File: src/rtl/fnd_pkg.sv
// Shared constants, FSM state type and the pattern-to-ASCII decode table for the
// 7-segment display decoder. Patterns are active-low, bit6=g .. bit0=a.
package fnd_pkg;

    typedef enum logic [1:0] {
        ST_IDLE   = 2'd0,
        ST_SETTLE = 2'd1,
        ST_PUSH   = 2'd2
    } fnd_state_t;

    localparam logic [6:0] SEG_BLANK = 7'b1111111;
    localparam logic [6:0] SEG_0     = 7'b1000000;
    localparam logic [6:0] SEG_1     = 7'b1111001;
    localparam logic [6:0] SEG_2     = 7'b0100100;
    localparam logic [6:0] SEG_3     = 7'b0110000;
    localparam logic [6:0] SEG_4     = 7'b0011001;
    localparam logic [6:0] SEG_5     = 7'b0010010;
    localparam logic [6:0] SEG_6     = 7'b0000010;
    localparam logic [6:0] SEG_7     = 7'b1011000;
    localparam logic [6:0] SEG_8     = 7'b0000000;
    localparam logic [6:0] SEG_9     = 7'b0011000;
    localparam logic [6:0] SEG_A     = 7'b0001000;
    localparam logic [6:0] SEG_C     = 7'b1000110;
    localparam logic [6:0] SEG_E     = 7'b0000110;
    localparam logic [6:0] SEG_F     = 7'b0001110;
    localparam logic [6:0] SEG_H     = 7'b0001001;
    localparam logic [6:0] SEG_J     = 7'b1110000;

    localparam logic [7:0] ASCII_BLANK = 8'h20;
    localparam logic [7:0] ASCII_QMARK = 8'h3F;

    // Glyphs shared by a letter and a digit (D/0, B/8, I/1, G/6) resolve to the digit.
    function automatic logic [7:0] fnd_decode(input logic [6:0] pat);
        logic [7:0] code;
        case (pat)
            SEG_BLANK: code = ASCII_BLANK;
            SEG_0:     code = 8'h30;
            SEG_1:     code = 8'h31;
            SEG_2:     code = 8'h32;
            SEG_3:     code = 8'h33;
            SEG_4:     code = 8'h34;
            SEG_5:     code = 8'h35;
            SEG_6:     code = 8'h36;
            SEG_7:     code = 8'h37;
            SEG_8:     code = 8'h38;
            SEG_9:     code = 8'h39;
            SEG_A:     code = 8'h41;
            SEG_C:     code = 8'h43;
            SEG_E:     code = 8'h45;
            SEG_F:     code = 8'h46;
            SEG_H:     code = 8'h48;
            SEG_J:     code = 8'h4A;
            default:   code = ASCII_QMARK;
        endcase
        return code;
    endfunction

    function automatic logic fnd_is_mapped(input logic [6:0] pat);
        return fnd_decode(pat) != ASCII_QMARK;
    endfunction

endpackage

File: src/rtl/fnd_decoder_if.sv
// Bundle of the segment input, the character output stream and status pulses.
// Handshake: a character transfers on a rising clk edge when dout_valid && dout_ready;
// dout_valid never depends on dout_ready and dout is held until that transfer happens.
interface fnd_decoder_if;
    logic [6:0]          seg_in;
    logic                dout_ready;
    logic [7:0]          dout;
    logic                dout_valid;
    logic [2:0]          level;
    logic                err;
    logic                ovf;
    fnd_pkg::fnd_state_t state;

    modport master (
        input  seg_in, dout_ready,
        output dout, dout_valid, level, err, ovf, state
    );

    modport slave (
        output seg_in, dout_ready,
        input  dout, dout_valid, level, err, ovf, state
    );
endinterface

File: src/rtl/fnd_char_fifo.sv
// Four-entry, 8-bit character FIFO; head is read combinationally from storage.
module fnd_char_fifo (
    input  logic       clk,
    input  logic       n_rst,
    input  logic       push,
    input  logic       pop,
    input  logic [7:0] din,
    output logic [7:0] dout,
    output logic       full,
    output logic       empty,
    output logic [2:0] level
);
    logic [7:0] mem [4];
    logic [1:0] wr_ptr;
    logic [1:0] rd_ptr;
    logic [2:0] count;
    logic       do_push;
    logic       do_pop;

    // A push into a full FIFO is only taken when the head leaves in the same cycle.
    assign do_push = push && (!full || pop);
    assign do_pop  = pop && !empty;

    always_ff @(posedge clk or negedge n_rst) begin
        if (!n_rst) begin
            for (int i = 0; i < 4; i++) begin
                mem[i] <= 8'h00;
            end
            wr_ptr <= 2'd0;
            rd_ptr <= 2'd0;
            count  <= 3'd0;
        end else begin
            if (do_push) begin
                mem[wr_ptr] <= din;
                wr_ptr      <= wr_ptr + 2'd1;
            end
            if (do_pop) begin
                rd_ptr <= rd_ptr + 2'd1;
            end
            case ({do_push, do_pop})
                2'b10:   count <= count + 3'd1;
                2'b01:   count <= count - 3'd1;
                default: count <= count;
            endcase
        end
    end

    assign dout  = mem[rd_ptr];
    assign full  = (count == 3'd4);
    assign empty = (count == 3'd0);
    assign level = count;
endmodule

File: src/rtl/fnd_decoder.sv
// Debounces a glitchy 7-segment pattern, decodes each newly accepted glyph to ASCII
// and queues it for a valid/ready consumer.
module fnd_decoder
    import fnd_pkg::*;
#(
    parameter int STABLE_CYCLES = 4
) (
    input  logic          clk,
    input  logic          n_rst,
    fnd_decoder_if.master bus
);
    localparam logic [3:0] CNT_LAST = 4'(STABLE_CYCLES - 1);

    fnd_state_t state;
    fnd_state_t state_nx;
    logic [3:0] cnt;
    logic [3:0] cnt_nx;
    logic [6:0] seg_q;
    logic [6:0] last_pat;
    logic [6:0] last_pat_nx;

    logic [7:0] code;
    logic       push;
    logic       pop;
    logic       full;
    logic       empty;

    always_ff @(posedge clk or negedge n_rst) begin
        if (!n_rst) begin
            state    <= ST_IDLE;
            cnt      <= 4'd0;
            seg_q    <= SEG_BLANK;
            last_pat <= SEG_BLANK;
        end else begin
            state    <= state_nx;
            cnt      <= cnt_nx;
            seg_q    <= bus.seg_in;
            last_pat <= last_pat_nx;
        end
    end

    always_comb begin
        state_nx    = state;
        cnt_nx      = cnt;
        last_pat_nx = last_pat;
        case (state)
            ST_IDLE: begin
                if (bus.seg_in != last_pat) begin
                    state_nx = ST_SETTLE;
                    cnt_nx   = 4'd0;
                end
            end
            ST_SETTLE: begin
                // Falling back to the already-accepted glyph abandons the candidate.
                if (bus.seg_in == last_pat) begin
                    state_nx = ST_IDLE;
                    cnt_nx   = 4'd0;
                end else if (bus.seg_in != seg_q) begin
                    cnt_nx = 4'd0;
                end else if (cnt == CNT_LAST) begin
                    state_nx = ST_PUSH;
                    cnt_nx   = 4'd0;
                end else begin
                    cnt_nx = cnt + 4'd1;
                end
            end
            ST_PUSH: begin
                last_pat_nx = seg_q;
                state_nx    = ST_IDLE;
            end
            default: begin
                state_nx = ST_IDLE;
                cnt_nx   = 4'd0;
            end
        endcase
    end

    // Blank only re-arms repeat detection; it never produces a character.
    assign code = fnd_decode(seg_q);
    assign push = (state == ST_PUSH) && (seg_q != SEG_BLANK);
    assign pop  = !empty && bus.dout_ready;

    fnd_char_fifo u_fifo (
        .clk   (clk),
        .n_rst (n_rst),
        .push  (push),
        .pop   (pop),
        .din   (code),
        .dout  (bus.dout),
        .full  (full),
        .empty (empty),
        .level (bus.level)
    );

    assign bus.dout_valid = !empty;
    assign bus.err        = push && !fnd_is_mapped(seg_q);
    assign bus.ovf        = push && full && !pop;
    assign bus.state      = state;
endmodule

File: src/flat_wrapper.sv
// flat-port wrapper written by rule: the top's interface ports become plain ports
module fnd_decoder_flat import fnd_pkg::*;
#(
    parameter int STABLE_CYCLES = 4
)
  (clk, n_rst, bus_seg_in, bus_dout_ready, bus_dout, bus_dout_valid, bus_level, bus_err, bus_ovf, bus_state);
  fnd_decoder_if bus_i ();
  input  logic clk;
  input  logic n_rst;
  input wire logic [$bits(bus_i.seg_in)-1:0] bus_seg_in;
  input wire logic [$bits(bus_i.dout_ready)-1:0] bus_dout_ready;
  output wire logic [$bits(bus_i.dout)-1:0] bus_dout;
  output wire logic [$bits(bus_i.dout_valid)-1:0] bus_dout_valid;
  output wire logic [$bits(bus_i.level)-1:0] bus_level;
  output wire logic [$bits(bus_i.err)-1:0] bus_err;
  output wire logic [$bits(bus_i.ovf)-1:0] bus_ovf;
  output wire logic [$bits(bus_i.state)-1:0] bus_state;
  assign bus_i.seg_in = bus_seg_in;
  assign bus_i.dout_ready = bus_dout_ready;
  assign bus_dout = bus_i.dout;
  assign bus_dout_valid = bus_i.dout_valid;
  assign bus_level = bus_i.level;
  assign bus_err = bus_i.err;
  assign bus_ovf = bus_i.ovf;
  assign bus_state = bus_i.state;
  fnd_decoder #(.STABLE_CYCLES(STABLE_CYCLES)) u_core (.clk(clk), .n_rst(n_rst), .bus(bus_i));
endmodule
File: config.mk
export PLATFORM = asap7
export DESIGN_NAME = fnd_decoder_flat
export DESIGN_NICKNAME = d
export VERILOG_FILES = /design/src/rtl/fnd_pkg.sv /design/src/rtl/fnd_decoder_if.sv /design/src/rtl/fnd_char_fifo.sv /design/src/rtl/fnd_decoder.sv /design/src/flat_wrapper.sv
export SDC_FILE = /design/constraint.sdc
export NUM_CORES = 1
export LEC_CHECK = 0
export ABC_CLOCK_PERIOD_IN_PS = 770
export BUFFER_PORTS_ARGS = -buffer_cell BUFx2_ASAP7_75t_R
export CAP_MARGIN = 20
export CORE_MARGIN = 1
export CORE_UTILIZATION = 40
export CORNER = WC
export DETAILED_ROUTE_END_ITERATION = 8
export MAX_ROUTING_LAYER = M5
export SETUP_SLACK_MARGIN = 30.0
export SLEW_MARGIN = 30
export SYNTH_ARGS = -nofsm -noshare
export SYNTH_HDL_FRONTEND = slang
export SYNTH_SLANG_ARGS = --single-unit
File: constraint.sdc
# times in ps, capacitances in fF
create_clock -name clk -period 770 [get_ports clk]
set_input_delay 38.5 -clock clk [delete_from_list [all_inputs] [get_ports clk]]
set_output_delay 38.5 -clock clk [all_outputs]
set_load 1 [all_outputs]
==> metrics, run 1 <==
Yosys reg bits=55; sequential area share after synthesis=42.48%; wire per inst=1.665 microns; IO Pins=26; Pre-antenna DRT Iters=4; Starting Density=41.25%; CP Class=register to output pin; MaxCap Viol Count=0; Setup Buffers After CTS=0; H-tree levels=2; post-DP HPWL=635.3 microns; CTS buffer count=5; Distinct cells, synth=38; fin. max-slew vios=0; Setup crit start=u_core.seg_q[6]; Worst Max-Slew Pin Slew=194.0 ps; status=finished clean; Remaining Overflow, GRT=0; DIE AREA=171.0 sq um; CP Data Required Time=732 ps; Final Hold Fails=0; reg2reg start=u_core.seg_q[4]; PortBufs=24; Hold Crit Class=primary input to register; clock sinks=55; setup slack after layout=140.8 ps; Via density=6.294; multi-input combinational cell area=23.95 sq um; R2R depth=6; core footprint=119.0 sq um; Data arrival, critical path=591 ps; die span in y=13.08 microns; period utilisation layout=81.71%; Worst Hold Path EP=u_core.seg_q[1]; # rows=40; DR iter-0 viols=64; largest net degree at the start of global routing=31; worst hold path depth=3; slack of the worst reg-to-reg path=217 ps; Worst-Skew Late Latency=89 ps; Syn Area/Cell=0.1443 sq um; Synth warnings=1; Tmin final=629.2 ps; # DRC=0; RR Endpoint=u_core.u_fifo.mem[30]; Worst-path clk slew=47 ps; worst hold start=bus_seg_in[1]; worst vdd ir=2.216 mV; Worst Path Max Fanout=16; Nets=433; Root Driver=BUFx4; endpoints failing setup=0; register area=20.85 sq um; antenna cells=0; f_max=1.589 GHz; share of cells above drive strength 1=32.08%; Mapped Cells=340; Synth Cell Area=49.08 sq um; Antenna Violating Nets Remaining=0; skew final=7.876 ps; first-pass GRT wire length=1382 microns; power per standard cell area=2790 nW/um^2; setup tns final=0 ps; Rel. slew slack=39.38%; DP Worst Slack=225.7 ps; placer congestion estimate=0.5387; Startpoint Class=register; commonest non-fill, non-tap cells in the layout=DFFASRHQNx1, TIEHIx1, BUFx2; Fill cells=634; RSZ-0062 raised after global routing=false; Leakage Power=571.7 nW; area delta synth->final=13.85%; total number of vias=3172; CTS tree=built; CTS max path bufs=2; vias in the first global route=2961; CP Capture Type=output pin; Die W=13.08 microns; GRT Overall Usage=8.195%; final wirelength=839 microns
-- cells by family after synthesis --
logic type	synth area share (%)
and+or+nand+nor	23.86
DFF	42.48
xor gates and xnor gates	6.892
buffers and inverters	8.526
AOI/OAI and AO/OA	18.06
other	0.1783
-- metrics by stage --
stage,power (mW),hold WS [ps],cell area (sq um),cells,utilization (%)
after floorplan,0.1079,-4.342,51.44,394,-
after global placement,0.1185,52.12,53.20,477,44.72
after detailed placement,0.1191,53.02,53.20,477,44.72
after CTS,0.1570,2.764,55.51,501,46.65
after global routing,0.1628,0.7939,55.87,504,46.96
final,0.1559,4.215,55.87,504,46.96
-- per-layer routing --
metal	global-route usage, %	wire [microns]	vias to the layer above
M1	-	-	1256
M2	14.62	344	1786
M3	13.08	433	113
M4	1.476	46	17
M5	1.402	14	0
M6	-	0	0
M7	-	0	-
-- how the worst max path moves through the flow --
| stage | slack, ps | end |
|---|---|---|
| floorplan | 297 | u_core.u_fifo.mem[25] |
| global placement | 232 | u_core.u_fifo.mem[30] |
| detailed placement | 226 | u_core.u_fifo.mem[14] |
| CTS | 140 | bus_err |
| global route | 124 | bus_err |
| finish | 141 | bus_err |
-- registers in the layout (all words and copies together), names as in the netlist --
signal and count:
u_core.cnt 4, u_core.seg_q 7, u_core.u_fifo.level 3, u_core.u_fifo.wr_ptr 2, u_core.bus.state 2, u_core.u_fifo.rd_ptr 2
u_core.u_fifo.mem 28, u_core.last_pat 7
-- Yosys cell counts --
cell type | instances | share of area (%)
AOI211x1 | 1 | 0.36
DFFASRHQNx1 | 55 | 42
NAND3x1 | 2 | 0.65
OA211x2 | 11 | 2.6
INVx1 | 39 | 3.5
OR4x1 | 4 | 0.83
AO32x2 | 1 | 0.27
TIELOx1 | 1 | 0.089
AND4x1 | 11 | 2.3
AO32x1 | 1 | 0.24
AND4x2 | 5 | 1.2
OR3x2 | 2 | 0.42
NAND2x1 | 22 | 3.9
BUFx4 | 1 | 0.21
XOR2x2 | 7 | 2.3
XNOR2x2 | 13 | 4.2
NAND2x2 | 4 | 1.2
BUFx12f | 1 | 0.53
AND3x1 | 15 | 2.7
AO222x2 | 1 | 0.36
BUFx6f | 8 | 2.4
OR2x2 | 3 | 0.53
AO21x1 | 22 | 3.9
BUFx2 | 13 | 1.9
AND2x4 | 5 | 1.5
OR3x1 | 6 | 1.1
AND2x2 | 12 | 2.1
AND5x1 | 5 | 1.2
OR4x2 | 2 | 0.48
OA21x2 | 15 | 3.1
NOR2x2 | 1 | 0.30
OAI21x1 | 14 | 3.3
XNOR2x1 | 1 | 0.36
TIEHIx1 | 1 | 0.089
OR5x1 | 2 | 0.48
OA22x2 | 1 | 0.30
AOI21x1 | 15 | 3.6
NOR2x1 | 17 | 3.0
-- critical path, stage by stage, from the launching register on --
cell and delay [ps]:
DFFASRHQNx1 165, INVx1 65, AND4x1 47, AO32x2 68, OR3x2 64, OR3x1 48
INVx1 16, BUFx2 28
-- area by class of cell --
cell class	count	share of cell area (%)
Tie cell	56	4.384
Inverter	39	3.053
Sequential cell	55	37.32
Clock buffer	6	1.279
Tap cell	80	4.175
Multi-Input combinational cell	221	42.88
Timing Repair Buffer	45	6.159
Clock inverter	2	0.7568
-- power breakdown --
| group | internal (mW) | switching, mW |
|---|---|---|
| Combinational | 0.0309 | 0.0265 |
| Sequential | 0.0543 | 0.00591 |
| Clock | 0.0151 | 0.0227 |
-- timing repair --
item                                   4_1_cts  5_1_grt
resized for setup                            0        0
hold buffers                                16        1
endpoints found under the hold margin       35        9
Note: power is estimated with default switching activity, not from simulation.
==> run 2: changes to the inputs <==
ABC_AREA = 1   (was unset)
ABC_CLOCK_PERIOD_IN_PS = 590   (was 770)
clock period = 590 ps   (was 770 ps; I/O delays follow)
==> run 2 against run 1 <==
Critical path depth is 2 higher. Non-clock buffer count is 19 higher. Clock-buffer cell count stayed put. Sequential power is 19% higher. Synthesized area is 5.3% higher. Highest routed layer unchanged. Final area is 7.9% higher. Flip-flop and latch count stayed put. First-iteration DRC count is 27% lower. Routed wire length is 4.8% higher.
==> metrics, run 2 <==
status=finished clean; multi-input combinational cell area=26.77 sq um; sequential area share after synthesis=40.35%; most common cell in the netlist=DFFASRHQNx1; area of all placed cells without fillers=60.27 sq um; die span in y=13.37 microns; RSZ-0062 raised after global routing=false; GRT Overall Usage=8.524%; DR iter-0 viols=47; Starting Density=41.36%; # rows=41; Nets=481; H-tree levels=2; Root Driver=BUFx4; clock sinks=55; register area=20.85 sq um; Startpoint Class=register; Largest register FFs=28; most common cell after layout, fill and taps aside=BUFx2; worst vdd ir=3.014 mV; Pwr Total=205.9 uW; IO Pins=26; CP Data Required Time=561 ps; vias in the first global route=3168; CTS max path bufs=2; antenna cells=0; period utilisation layout=90.31%; skew final=6.160 ps; Distinct cells, synth=30; first-pass GRT wire length=1503 microns; largest registers=u_core.u_fifo.mem (28), u_core.last_pat (7), u_core.seg_q (7); Syn Area/Cell=0.1439 sq um; worst hold slack=21.02 ps; Synth area leader=DFFASRHQNx1; Hold Crit Class=primary input to asynchronous set/reset pin; area delta synth->final=16.65%; CP bufs+invs=2; Mapped Cells=359; Pre-antenna DRT Iters=3; endpoints failing setup=0; Antenna Violating Nets Remaining=0; wire per inst=1.590 microns; core footprint=124.9 sq um; Worst Max-Slew Pin Slew=157.4 ps; largest net degree at the start of global routing=23; Worst-Skew Late Latency=87 ps; top_reg_cell synth=DFFASRHQNx1; post-DP HPWL=660.6 microns; Post-Place Cell Area=56.54 sq um; Synth Cell Area=51.67 sq um; Worst Path Max Fanout=4; Data arrival, critical path=503 ps; Tmin final=532.8 ps; fin. max-slew vios=0; placer congestion estimate=0.5484; final core utilization=48.24%; Synth warnings=1; CP Capture Type=output pin; Synth async-reset ratio=100.0%; Most common cell on crit path=NAND2x1; Leakage Power=598.4 nW; Via density=5.685; DIE AREA=178.6 sq um; PortBufs=24; MaxCap Viol Count=0; most flop-heavy register=u_core.u_fifo.mem; Die W=13.37 microns; CTS buffer count=5; worst path cell trace=INVx2 > NAND2x1 > NOR2x1 > NAND2x1 > NAND2x1 > NOR3x1 > NAND2x1 > NOR2x1 > BUFx2; largest cells by area after synthesis=DFFASRHQNx1, NAND2x1, NOR2x1; CP Class=register to output pin; power per standard cell area=3415 nW/um^2; Fill cells=655; f_max=1.877 GHz; share of cells above drive strength 1=29.09%; Commonest cells post-synth=DFFASRHQNx1, NAND2x1, NOR2x1; total number of vias=3144; final wirelength=879 microns; commonest non-fill, non-tap cells in the layout=BUFx2, DFFASRHQNx1, TIEHIx1; setup tns final=0 ps; # DRC=0; Worst-path clk slew=42 ps; Critical Path Max Stage Delay=119 ps; Rel. slew slack=50.80%; post-synth top area share=40.35%; Final Hold Fails=0; delay-heaviest family, CP=simple AND/OR/NAND/NOR gates; CTS tree=built; Remaining Overflow, GRT=0; CP max stage cell=DFFASRHQNx1; Yosys reg bits=55
==> run 2: changes by cell type after synthesis, moves of 6 or more <==
cell and change:
OA211x2 -11, AND4x1 -10, AO21x1 +14, NAND2x1 +20, NAND3x1 +6, BUFx2 -8
AOI21x1 +14, NOR2x2 +14, NOR2x1 +22, XOR2x2 +13, XNOR2x2 -12, OA21x2 -14
==> run 2: stage by stage <==
| stage | instances | setup slack [ps] |
|---|---|---|
| global route | 553 | 30.16 |
| finish | 553 | 57.20 |
| global placement | 510 | 97.49 |
| floorplan | 413 | 138.1 |
| detailed placement | 510 | 89.21 |
| CTS | 552 | 31.95 |
==> run 2: power by group <==
group	internal (mW)	switching (mW)
Combinational	0.0470	0.0467
Sequential	0.0661	0.00549
Clock	0.0139	0.0260
==> run 2: path summary, 6_finish.rpt <==
kind / startpoint / slack [ps] / to / cells after the start
setup / recovery: u_core.seg_q[1] / 57 / bus_err / 9
hold / removal: n_rst / 21 / u_core.last_pat[4] / 4
setup reg to reg: u_core.seg_q[0] / 103 / u_core.u_fifo.mem[21] / 7
hold reg to reg: u_core.u_fifo.mem[4] / 82 / u_core.u_fifo.mem[4] / 1
max in group asynchronous: n_rst / 435 / u_core.bus.state[1] / 5
min in group clk: bus_seg_in[1] / 24 / u_core.seg_q[1] / 4
==> run 2: final cells by class <==
class / count / area share (%)
multi-input cells: 243 / 44.41
flip-flops and latches: 55 / 34.59
repair buffers: 64 / 8.224
tie cells: 56 / 4.064
well taps: 82 / 3.967
inverters: 46 / 3.653
clock buffers: 6 / 0.9676
clock inverters: 1 / 0.1209
==> run 2: worst min-delay path, stage by stage <==
cell	delay, ps
BUFx2	19
BUFx2	23
BUFx2	23
BUFx3	49
==> run 2: cell families (layout without fill, tap and decap cells) <==
family	Yosys count	count (layout)	synth area share [%]
other	2	56	0.1693
buffers and inverters	59	117	8.014
flip-flops	55	55	40.35
AND/OR/NAND/NOR	137	137	27.54
AO/OA/AOI/OAI	85	85	17.41
XOR/XNOR	21	21	6.518
==> run 2: layer usage <==
layer / track usage (%) / wire length [microns] / vias up
M3: 14.11 / 469 / 84
M6: - / 0 / 0
M5: 1.322 / 14 / 0
M4: 2.036 / 38 / 17
M2: 14.21 / 357 / 1744
M7: - / 0 / -
M1: - / - / 1299
==> run 2: timing repair <==
action / CTS / global route
setup endpoints to repair: 1 / 1
resized for setup: 1 / 2
setup buffers: 9 / 1
pin swaps: 3 / 1
gates cloned: 0 / 0
hold buffers: 26 / 0
hold endpoints to repair: 44 / 0
==> run 3: changes to the inputs <==
CTS_BUF_LIST = BUFx8_ASAP7_75t_R   (was unset)
==> run 3 against run 2 <==
Critical path depth decreased by 1. Clock skew shrank 2.3 ps. First-iteration DRC count up 72%. Sequential share of layout area is 0.43 points higher. Core utilization decreased by 0.60 points. Flip-flop and latch count stayed put. Critical endpoint unchanged. Non-clock buffer count is 12 lower. Clock-buffer cell count decreased by 1. Combinational power is 2% lower. Fmax is 0.24% higher. Via count fell by 1.3%. Cell count shrank 2.2%. Largest cell class unchanged.
==> metrics, run 3 (same netlist as run 2, synthesis figures left out) <==
clock sinks=55; core footprint=124.9 sq um; CTS tree=built; Starting Density=41.36%; wl on M2=352 microns; first-pass GRT wire length=1477 microns; Antenna Violating Nets Remaining=0; vias in the first global route=3117; power per standard cell area=3621 nW/um^2; DP Worst Slack=89.21 ps; reg2reg start=u_core.seg_q[0]; Largest register FFs=28; setup tns final=0 ps; Hold Crit Class=primary input to asynchronous set/reset pin; fin. max-slew vios=0; die span in y=13.37 microns; DIE AREA=178.6 sq um; Worst-path clk slew=27 ps; DR iter-0 viols=81; CTS max path bufs=2; f_max=1.881 GHz; GRT Overall Usage=8.431%; Nets=469; M3 wire length=460 microns; worst path cell trace=NAND3x1 > INVx2 > AOI22x1 > NAND2x1 > NOR2x1 > NAND2x1 > NOR2x1 > BUFx2; Remaining Overflow, GRT=0; period utilisation layout=90.09%; H-tree levels=2; Setup crit start=u_core.seg_q[6]; Rel. slew slack=35.30%; post-DP HPWL=660.6 microns; MaxCap Viol Count=0; Root Driver=BUFx8; Worst Max-Slew Pin Slew=207.0 ps; multi-input combinational cell area=26.59 sq um; final core utilization=47.65%; # DRC=0; CP bufs+invs=2; CP max stage cell=DFFASRHQNx1; Worst Path Max Fanout=6; M4 wire length=35 microns; largest registers=u_core.u_fifo.mem (28), u_core.last_pat (7), u_core.seg_q (7); Pwr Total=215.6 uW; RR Endpoint=u_core.u_fifo.mem[21]; CP Capture Type=output pin; final wirelength=864 microns; delay-heaviest family, CP=simple AND/OR/NAND/NOR gates; Die W=13.37 microns; commonest non-fill, non-tap cells in the layout=DFFASRHQNx1, TIEHIx1, BUFx2; skew final=3.862 ps; area delta synth->final=15.21%; Fill cells=648; most flop-heavy register=u_core.u_fifo.mem; slack of the worst reg-to-reg path=93 ps; status=finished clean; largest net degree at the start of global routing=38; share of cells above drive strength 1=26.36%; total number of vias=3102; worst vdd ir=3.140 mV; # rows=41; antenna cells=0; Data arrival, critical path=502 ps; CTS buffer count=5; R2R depth=10; Leakage Power=590.8 nW; wire per inst=1.597 microns; Tmin final=531.5 ps; worst setup path end=bus_err; CP Class=register to output pin; RSZ-0062 raised after global routing=false; PortBufs=24; Via density=5.734; Pre-antenna DRT Iters=3; Critical Path Max Stage Delay=135 ps; CP Data Required Time=561 ps; worst hold slack=11.98 ps; IO Pins=26; Startpoint Class=register; setup slack after layout=58.46 ps; endpoints failing setup=0; register area=20.85 sq um; cell depth of the worst setup path=8; Final Hold Fails=0; Worst-Skew Late Latency=71 ps; post-cts resize count=0; placer congestion estimate=0.5484
## run 3: metal layers
metal / part of all wire (%) / GRT usage [%] / vias up
M2: 41 / 14.00 / 1733
M7: 0 / - / -
M6: 0 / - / 0
M3: 53 / 13.89 / 77
M5: 1.7 / 1.438 / 0
M1: - / - / 1275
M4: 4.1 / 2.036 / 17
## run 3: power breakdown
group / total (mW) / internal (mW) / switching, mW
clock network: 0.0505 / 0.0235 / 0.0270
registers: 0.0724 / 0.0666 / 0.00566
logic: 0.0926 / 0.0461 / 0.0461
total: 0.216 / 0.136 / 0.0788
## run 3: worst min path at each step
| stage | cells past startpoint | from | to |
|---|---|---|---|
| 6_report | 2 | n_rst | u_core.u_fifo.mem[2] |
| 5_1_grt | 3 | bus_seg_in[1] | u_core.seg_q[1] |
| 4_1_cts | 2 | n_rst | u_core.u_fifo.mem[3] |
| 3_5_place_dp | 1 | bus_seg_in[1] | u_core.seg_q[1] |
| 3_3_place_gp | 1 | bus_seg_in[1] | u_core.seg_q[1] |
| 2_1_floorplan | 0 | n_rst | u_core.last_pat[0] |
## run 3: worst reg2reg max path, stage by stage, from the launching register on
cell and delay [ps]:
DFFASRHQNx1 115, BUFx2 46, INVx2 17, NAND2x1 24, NOR2x1 25, NAND2x2 29, NAND2x2 29, NOR2x2 43
AND3x4 81, NAND2x1 39, OAI21x1 19
## run 3: timing repair
action / CTS / global route
gates cloned: 0 / 0
pin swaps: 0 / 1
endpoints found under the hold margin: 29 / 0
endpoints found under the setup margin: 1 / 1
hold buffers: 15 / 0
setup buffers: 3 / 6
## run 3: through the flow
step,instances,cell area [sq um]
2_1_floorplan,413,54.03
3_3_place_gp,510,56.54
3_5_place_dp,510,56.54
4_1_cts,535,58.87
5_1_grt,541,59.53
6_report,541,59.53
## run 3: final cells by class
cell class | instances | area share (%)
Timing Repair Buffer | 52 | 6.809
Clock inverter | 2 | 0.1959
Tap cell | 82 | 4.017
Multi-Input combinational cell | 243 | 44.67
Clock buffer | 5 | 1.470
Inverter | 46 | 3.698
Sequential cell | 55 | 35.02
Tie cell | 56 | 4.115
